File: src/rtl/slicer_rr_arbiter.sv
// Round-robin arbiter feeding one bit-slicer input from NREQ flit sources through a
// single-entry registered output stage. Define SLICER_ARB_STATS_EN for per-source grant counters.
module slicer_rr_arbiter #(
  parameter  int NREQ   = 4,
  parameter  int WIDTH  = 11,
  parameter  int ADDR_W = 4,
  localparam int SRC_W  = $clog2(NREQ)
) (
  input  logic                  clk,
  input  logic                  reset,
  input  logic [NREQ-1:0]       req_valid,
  input  logic [NREQ*WIDTH-1:0] req_data,
  output logic [NREQ-1:0]       req_ready,
  output logic                  out_valid,
  output logic [WIDTH-1:0]      out_data,
  input  logic                  out_ready,
  output logic [SRC_W-1:0]      out_src,
  output logic [ADDR_W-1:0]     out_addr
`ifdef SLICER_ARB_STATS_EN
  ,
  input  logic                  stat_clr,
  input  logic [SRC_W-1:0]      stat_sel,
  output logic [15:0]           stat_count
`endif
);

  typedef enum logic {ST_EMPTY = 1'b0, ST_FULL = 1'b1} stage_e;

  stage_e            state_r;
  logic [SRC_W-1:0]  last_r;
  logic [SRC_W-1:0]  cand_s;
  logic [SRC_W-1:0]  win_s;
  logic              found_s;
  logic              can_load_s;
  logic              accept_s;
  logic [WIDTH-1:0]  flit_s [NREQ];

  for (genvar g = 0; g < NREQ; g++) begin : g_flit
    assign flit_s[g] = req_data[g*WIDTH +: WIDTH];
  end

  assign out_valid  = (state_r == ST_FULL);
  assign out_addr   = out_data[ADDR_W-1:0];
  assign can_load_s = (state_r == ST_EMPTY) || out_ready;
  assign accept_s   = found_s && can_load_s && !reset;

  // Scan last+1, last+2, ... (mod NREQ); the first valid source wins.
  always_comb begin
    found_s = 1'b0;
    win_s   = {SRC_W{1'b0}};
    cand_s  = {SRC_W{1'b0}};
    for (int k = 1; k <= NREQ; k++) begin
      cand_s = SRC_W'((int'(last_r) + k) % NREQ);
      if (!found_s && req_valid[cand_s]) begin
        found_s = 1'b1;
        win_s   = cand_s;
      end else begin
        found_s = found_s;
      end
    end
  end

  // Grant strobe: only the winner, only when the output stage can take a flit.
  always_comb begin
    req_ready        = {NREQ{1'b0}};
    req_ready[win_s] = accept_s;
  end

  // Output stage and priority pointer; a stalled stage holds data, source and pointer.
  always_ff @(posedge clk) begin
    if (reset) begin
      state_r  <= ST_EMPTY;
      out_data <= {WIDTH{1'b0}};
      out_src  <= {SRC_W{1'b0}};
      last_r   <= SRC_W'(NREQ - 1);
    end else if (accept_s) begin
      state_r  <= ST_FULL;
      out_data <= flit_s[win_s];
      out_src  <= win_s;
      last_r   <= win_s;
    end else if ((state_r == ST_FULL) && out_ready) begin
      state_r  <= ST_EMPTY;
    end else begin
      state_r  <= state_r;
    end
  end

`ifdef SLICER_ARB_STATS_EN
  logic [15:0] cnt_r [NREQ];

  // Saturating grant counters; clear wins over a same-cycle increment.
  always_ff @(posedge clk) begin
    for (int i = 0; i < NREQ; i++) begin
      if (reset || stat_clr) begin
        cnt_r[i] <= 16'h0000;
      end else if (accept_s && (win_s == SRC_W'(i)) && (cnt_r[i] != 16'hFFFF)) begin
        cnt_r[i] <= cnt_r[i] + 16'd1;
      end else begin
        cnt_r[i] <= cnt_r[i];
      end
    end
  end

  // Counter readback for the selected source.
  always_comb begin
    stat_count = 16'h0000;
    for (int i = 0; i < NREQ; i++) begin
      stat_count = (stat_sel == SRC_W'(i)) ? cnt_r[i] : stat_count;
    end
  end
`endif

endmodule
File: config.mk
export PLATFORM = asap7
export DESIGN_NAME = slicer_rr_arbiter
export DESIGN_NICKNAME = d
export VERILOG_FILES = /design/src/rtl/slicer_rr_arbiter.sv
export SDC_FILE = /design/constraint.sdc
export NUM_CORES = 1
export LEC_CHECK = 0
export BUFFER_PORTS_ARGS = -buffer_cell BUFx2_ASAP7_75t_R
export CAP_MARGIN = 10
export CORE_ASPECT_RATIO = 1.1
export CORE_MARGIN = 1
export CORE_UTILIZATION = 50
export CORNER = BC
export DETAILED_ROUTE_END_ITERATION = 8
export GPL_ROUTABILITY_DRIVEN = 0
export PLACE_DENSITY = 0.91
export SYNTH_ARGS = -nofsm -noshare
export SYNTH_HDL_FRONTEND = slang
export SYNTH_SLANG_ARGS = --single-unit
File: constraint.sdc
# times in ps, capacitances in fF
create_clock -name clk -period 420 [get_ports clk]
set_input_delay 21 -clock clk [delete_from_list [all_inputs] [get_ports clk]]
set_output_delay 21 -clock clk [all_outputs]
set_load 1 [all_outputs]
# == Yosys cells after proc, flatten, opt, wreduce, memory -nomap -nowiden ==
# Cells that the tools add are included.
# word_totals
register_bits,16
wordCells,54
# classes
mux,23
add_sub_neg,4
n_bitwise,3
order_cmp,7
n_reduce_logical,13
# op_table
op,count
11-bit binary-select mux with 2-bit select,1
11-bit two-way mux,2
"2-bit by 3-bit less-than comparator with 1-bit output, second input constant",5
1-bit two-way mux,11
1-bit binary-select mux with 2-bit select,4
2-bit two-way mux,4
1-bit logical AND,7
"2-bit by 1-bit adder with 2-bit output, second input constant",2
"2-bit adder, second input constant",2
4-bit AND,1
1-bit logical NOT,4
"3-bit >= comparator, second input constant",1
2-bit NOT with 3-bit output,1
1-bit demux with 2-bit select,1
"2-bit by 1-bit >= comparator with 1-bit output, second input constant",1
2-bit nonzero test,1
1-bit logical OR,1
1-bit NOT,1

# == Longest topological paths before layout ==
# Gate-level depths: netlist of run 1.
# logic_depth
ltp_word,18
mapped_depth,9
depth_no_buf,6

# == Worst setup path after synthesis of run 1 ==
# No wires, ideal clock.
# synth_timing
path_kind,flip-flop to flip-flop
startpoint,register last_r[1]
endpoint,register out_data[10]
path_stages_with_launch,10
arrival_ps,189.2
path_buffers,3
path_slack_ps,215.6
period_less_slack_ps,204.4
required_time_ps,404.7
path_cell_list,DFFHQNx1 BUFx6f AND2x2 AO21x2 AO221x1 BUFx6f OR2x2 BUFx4f OAI22x1 AO221x2
# synth_via
elab_chain_cells,17
# synth_rtl
item,line_no,rtl
"start, declared",30,logic [SRC_W-1:0] last_r;
"start signal, assigned",75,last_r <= SRC_W'(NREQ - 1);
"start signal, assigned",80,last_r <= win_s;
2-bit by 1-bit adder with 2-bit output,53,cand_s = SRC_W'((int'(last_r) + k) % NREQ);
1-bit binary-select mux with 2-bit select,54,if (!found_s && req_valid[cand_s]) begin
1-bit two-way mux (not written as such),54,
1-bit two-way mux,54,
1-bit logical NOT,54,
1-bit logical AND,54,
1-bit two-way mux,54,
1-bit logical NOT,54,
1-bit logical AND,54,
1-bit two-way mux,54,
1-bit logical NOT,54,
1-bit logical AND,54,
2-bit two-way mux,54,
2-bit NOT with 3-bit output (not written as such),78,out_data <= flit_s[win_s];
11-bit binary-select mux with 2-bit select,78,
11-bit two-way mux (not written as such) (2 in a row),78,
"end signal, assigned",73,out_data <= {WIDTH{1'b0}};
"end signal, assigned",78,
"end, declared",15,"output logic [WIDTH-1:0] out_data,"
# Parallel ways exist; a longest one is shown, timed or not. The select of a mux whose other input is x is not followed.
# A chain may end at the register's enable or synchronous reset.

# == Final worst setup path of run 1 ==
# layout_timing
startpoint,register last_r[1]
endpoint,output req_ready[2]
# layout_via
elab_chain_cells,18
# layout_rtl
item,line_no,rtl
2-bit by 1-bit adder with 2-bit output,53,
1-bit binary-select mux with 2-bit select,54,
1-bit two-way mux (not written as such),54,
1-bit two-way mux,54,
1-bit logical NOT,54,
1-bit logical AND,54,
1-bit two-way mux,54,
1-bit logical NOT,54,
(+2 left out),n/a,
1-bit logical NOT,54,
1-bit logical AND,54,
2-bit two-way mux,54,
2-bit by 3-bit less-than comparator with 1-bit output (not written as such) or 2-bit by 1-bit >= comparator with 1-bit output (tied branches),66,req_ready[win_s] = accept_s;
1-bit logical AND (not written as such),66,
1-bit two-way mux (not written as such),66,
1-bit demux with 2-bit select,66,
4-bit AND (no line) *,n/a,
"end, declared",13,"output logic [NREQ-1:0] req_ready,"
# Every way passes the cells marked *; elsewhere a longest branch is shown, timed or not. The select of a mux whose other input is x is not followed.

==> impl_metrics.toml, run 1 <==
[place]
port_buffers = 72
dpl.hpwl_um = 331

[power_and_ir_drop]
powerDensity_nw_per_um2 = 8570
design_power_total_mw = 0.196
power.leakage_nw = 14.4
irDropWorstVdd_uv = 5100

[logic_synthesis]
synth.top_cell.area_share = 0.268
syn-num-nets = 202
ys_types = 26
syn_area_sq_um = 17.4
synth-seq-area-share = 0.268
synth.avg_cell_area_sq_um = 0.115
ys_ff_latch = 16
ys.flop_type = "DFFHQNx1"
synth_warnings = 1
synthArstFlopShare = 0
yosys.area.top_type = "DFFHQNx1"
syn_inst = 151
synth_area_leaders = "DFFHQNx1 (27%), AND2x2 (17%), OA21x2 (9.4%)"

[global_route]
grt_usage = 0.0764
grt_max_degree = 21
grt_pass1_vias = 1457
grt.overflow.total = 0
grt_pass1_wl_um = 626

[clock_network]
cts.repair.resized = 0
root_buffer = "BUFx2"
clock_sinks = 16
ctsHoldBuffers = 0
cts_tree = "done"
cts_setup_buffers = 0
htreeDepth = 1
cts_buffers = 3
path_clk_slew_ps = 20
cts_max_path_buffers = 2
clock_latency_ps = 31

[finish]
multi_input_area_sq_um = 10.6
area_growth_pct = 31.7
n_antenna_cell = 0
final_layout_size_suffix_gt1_frac = 0.631
nNetsFinal = 267
seqCellArea_sq_um = 4.67
nFillCells = 200
final_util = 0.694

[worst_setup_path]
required_ps = 399
r2r-end = "out_data[10]"
rr_worst_depth = 6
reg2reg_from = "last_r[1]"
arrival_ps = 242
worstSetupPathType = "reg2out"
cp-start-kind = "register"
worstSetupEndpointType = "output pin"
rrSetupSlack_ps = 177
critPathMaxFanout = 18

[sta]
setup_viol = 0
finClkSkew_ps = 1.83
max-slew-margin-rel = 0.573
clock.fmax_ghz = 3.80
tightest_slew_ps = 137
drv_slew = 0
hold_violations = 0
finalSetupTns_ps = 0
fin_crit_sh = 0.626
grt_setup_unrepaired = "false"
min_period_ps = 263

[drt]
remaining_drc_errors = 0
viasPerCell = 5.91
wl_per_cell_um = 1.52
drt_wl_total_um = 391
first_pass_iters = 3
drtAntennaViolNets = 0
drt_iter0_drc = 9
vias = 1525

[flow_run]
drv_cap = 0

[hold_path]
holdCritPathClass = "in2reg"
hold_end = "out_data[1]"
hold_start = "req_data[34]"
whs_path_depth = 3

[floorplan]
dieArea_sq_um = 62.4
die_w_um = 7.63
dieHeight_um = 8.19
rows = 22
ioPinCount = 73
core_sq_um = 33.0
start_util = 0.527

[outcome]
outcome = "finished, final reports clean"
[metrics by stage]
step	hold WS, ps	area, sq um	std cells	setup WS [ps]
2_1_floorplan	25.0	17.4	151	216
3_3_place_gp	38.2	22.7	255	179
3_5_place_dp	38.1	22.7	255	174
4_1_cts	2.00	22.9	258	157
5_1_grt	0.677	22.9	258	147
6_report	1.94	22.9	258	157
[cell type report]
cell class	instances	area share
clock buffers	3	0.00954
flip-flops and latches	16	0.203
inverters	21	0.0401
repair buffers	72	0.229
multi-input cells	102	0.462
well taps	44	0.0559
[per-layer routing]
metal | global-route usage | vias to the layer above | wire length (um)
M7 | 0 | - | 0
M6 | 0 | 0 | 0
M5 | 0.0553 | 0 | 40
M4 | 0.0184 | 41 | 35
M3 | 0.131 | 102 | 163
M2 | 0.173 | 751 | 151
M1 | - | 631 | -
[registers in the layout, summed over array words and instances (netlist names)]
signal     count
out_src        2
last_r         2
out_valid      1
out_data      11
[layout by cell type, fill, tap and decap left out, drive strengths merged, types with 2 or more instances in the layout]
cell type  synthesis  routed
AND3               3       3
OA21              16      16
OR3                5       5
AND2              34      34
AO221              8       8
OAI22              7       7
NOR2               3       3
BUF               12      75
AOI21              3       3
DFFHQN            16      16
AO32               2       2
NAND2             11      11
OR2                2       2
INV               21      21
AO21               3       3
[worst max-delay path by stage]
| stage | to | slack, ps | start | cells after the start |
|---|---|---|---|---|
| after floorplan | out_data[10] | 216 | last_r[1] | 9 |
| after global placement | out_data[10] | 179 | last_r[1] | 6 |
| after detailed placement | out_data[10] | 174 | last_r[1] | 6 |
| after CTS | req_ready[2] | 157 | last_r[1] | 5 |
| after global routing | req_ready[2] | 147 | last_r[1] | 5 |
| final | req_ready[2] | 157 | last_r[1] | 5 |
[cells by family after synthesis]
group                  share of synthesized area
and+or+nand+nor                            0.301
AOI/OAI and AO/OA                          0.308
buffers and inverters                      0.123
DFF                                        0.268
[worst max-delay path: stages (launching register included)]
cell and delay (ps):
DFFHQNx1 56, NAND2x1 17, AO22x2 18, AOI221x1 65
AND2x2 39, BUFx2 14
[cells in the mapped netlist (2+ instances only)]
master    count
AO21x1        2
NAND2x1      11
OR3x1         5
INVx1        21
AO221x2       5
DFFHQNx1     16
AOI21x1       3
AND3x1        3
OR2x2         2
OAI22x1       7
OA21x2       16
AO32x1        2
AO221x1       3
NOR2x1        3
BUFx2         6
AND2x2       33
BUFx6f        4
[where the power goes]
part	switching (mW)	internal, mW
clock network	0.0174	0.00976
logic	0.0399	0.0504
registers	0.00693	0.0721
total	0.0642	0.132
(Power assumes the default switching activity.)
==> run 2: changes to the inputs <==
--- a/config.mk
+++ b/config.mk
@@ -9,11 +9,11 @@
 export CAP_MARGIN = 10
 export CORE_ASPECT_RATIO = 1.1
 export CORE_MARGIN = 1
-export CORE_UTILIZATION = 50
+export CORE_UTILIZATION = 46
 export CORNER = BC
 export DETAILED_ROUTE_END_ITERATION = 8
 export GPL_ROUTABILITY_DRIVEN = 0
-export PLACE_DENSITY = 0.91
+export PLACE_DENSITY = 0.85
 export SYNTH_ARGS = -nofsm -noshare
 export SYNTH_HDL_FRONTEND = slang
 export SYNTH_SLANG_ARGS = --single-unit
==> constraint.sdc (replaced) <==
# times in ps, capacitances in fF
create_clock -name clk -period 270 [get_ports clk]
set_input_delay 13.5 -clock clk [delete_from_list [all_inputs] [get_ports clk]]
set_output_delay 13.5 -clock clk [all_outputs]
set_load 1 [all_outputs]
==> run 2 against run 1 <==
Clock-buffer cell count up 1. Sequential cell count stayed put. First-iteration DRC count rose to 3.1 times the previous value. Clock skew increased by 0.22 ps. Critical endpoint is now req_ready[1]. Largest cell class unchanged. Largest power group unchanged.
==> impl_metrics.toml, run 2 (synthesized netlist as in run 1, its figures left out) <==
[outcome]
outcome = "finished, final reports clean"

[finish]
largest_reg_flops = 11
top_register = "out_data"
final_cells = 273
final_area_sq_um = 24.0
reg.largest.list = "out_data: 11 flops, last_r: 2 flops, out_src: 2 flops"
final_layout_size_suffix_gt1_frac = 0.652
area_growth_pct = 38.1
nNetsFinal = 279
layout_commonest_cell = "BUFx2"
layout_common_cells = "BUFx2 (83), AND2x2 (33), INVx1 (21), OA21x2 (16), DFFHQNx1 (16)"
n_antenna_cell = 0

[sta]
setup_viol = 0
clock.fmax_ghz = 4.10
tightest_slew_ps = 62.8
finalSetupTns_ps = 0
whs_ps = 1.72
fin_crit_sh = 0.902
grt_setup_unrepaired = "false"
hold_violations = 0
drv_slew = 0
max-slew-margin-rel = 0.804
min_period_ps = 244
finClkSkew_ps = 2.05

[floorplan]
die_w_um = 7.87
dieArea_sq_um = 66.5
dieHeight_um = 8.45
start_util = 0.481
core_sq_um = 36.2
ioPinCount = 73
rows = 23

[global_route]
grt_pass1_vias = 1583
grt_usage = 0.0778
grt.overflow.total = 0
grt_pass1_wl_um = 655
grt_max_degree = 19

[hold_path]
holdCritPathClass = "in2reg"
hold_start = "out_ready"

[power_and_ir_drop]
powerDensity_nw_per_um2 = 13400
share_comb_of_total_power = 0.454
clock_power_share = 0.166
power.share.switching = 0.323
seq_power_share = 0.380
design_power_total_mw = 0.323
power.leakage_nw = 15.1
irDropWorstVdd_uv = 9440
p_int_mw = 0.219
power.switching_mw = 0.104

[clock_network]
cts_buffers = 3
cts_max_path_buffers = 2
root_buffer = "BUFx2"
clock_sinks = 16
cts_setup_buffers = 0
htreeDepth = 1
cts_tree = "done"
path_clk_slew_ps = 22
clock_latency_ps = 32

[drt]
wl_per_cell_um = 1.48
drtAntennaViolNets = 0
first_pass_iters = 2
viasPerCell = 5.87
drt_wl_total_um = 404
drt_iter0_drc = 28
vias = 1603
remaining_drc_errors = 0

[worst_setup_path]
cp_cell_sequence = "AND2x2, AO21x2, AO221x1, BUFx3, AND3x1, BUFx2"
worstSetupEndpointType = "output pin"
timing.critical_path.from = "last_r[1]"
slowest_stage = "DFFHQNx1"
required_ps = 257
critPathMaxFanout = 13
arrival_ps = 230
reg2reg_from = "last_r[1]"
worstSetupPathType = "reg2out"
cp_slowest_stage_delay_ps = 56
cp-start-kind = "register"

[flow_run]
drv_cap = 0

[place]
port_buffers = 72
place_inst = 261
dpl.hpwl_um = 335
dpl_cell_area_sq_um = 23.1
==> run 2: cell types whose count changed in the layout (fill, tap and decap cells not counted), sizes merged <==
cell	change
BUF	+13
==> run 2: final cells by class <==
type                       instances  area, sq um
inverter                          21        0.919
fill                             214         12.2
clock buffer                       4        0.335
tap                               46         1.34
timing repair buffer              84         6.18
sequential                        16         4.67
multi-input combinational        102         10.6
==> run 2: path summary, 6_finish.rpt <==
| check | endpoint | slack, ps | cells past startpoint |
|---|---|---|---|
| setup reg to reg | out_data[10] | 42 | 7 |
| hold reg to reg | last_r[0] | 45 | 1 |
| setup / recovery | req_ready[1] | 26 | 6 |
| hold / removal | out_valid | 2 | 3 |
==> run 2: per-layer routing <==
layer / share of wire / wire [um] / GRT usage
M2: 0.34 / 137 / 0.169
M5: 0.11 / 44 / 0.0526
M4: 0.11 / 45 / 0.0207
M6: 0 / 0 / 0
M3: 0.44 / 177 / 0.142
M7: 0 / 0 / 0
==> run 2: power groups by stage <==
stage               clock network [mW]  registers (mW)  logic (mW)
floorplan                            0           0.124       0.113
global placement                     0           0.126       0.144
detailed placement                   0           0.127       0.145
CTS                             0.0539           0.123       0.148
global route                    0.0562           0.124       0.154
finish                          0.0536           0.123       0.146
==> run 2: metrics by stage <==
stage	worst slack [ps]	util
6_report	26.4	0.664
4_1_cts	24.7	0.664
3_3_place_gp	41.0	0.638
2_1_floorplan	65.6	-
5_1_grt	18.2	0.664
3_5_place_dp	37.7	0.638
==> run 2: critical path: cells and delay by family (launching register included) <==
kind / cells / cell delay [ps]
DFF: 1 / 56
and+or+nand+nor: 2 / 37
AOI/OAI and AO/OA: 2 / 61
buffers and inverters: 2 / 42
==> run 2: repair_timing <==
| action | CTS | global route |
|---|---|---|
| endpoints found under the hold margin | 8 | 0 |
| resized for setup | 0 | 0 |
| hold buffers | 8 | 0 |
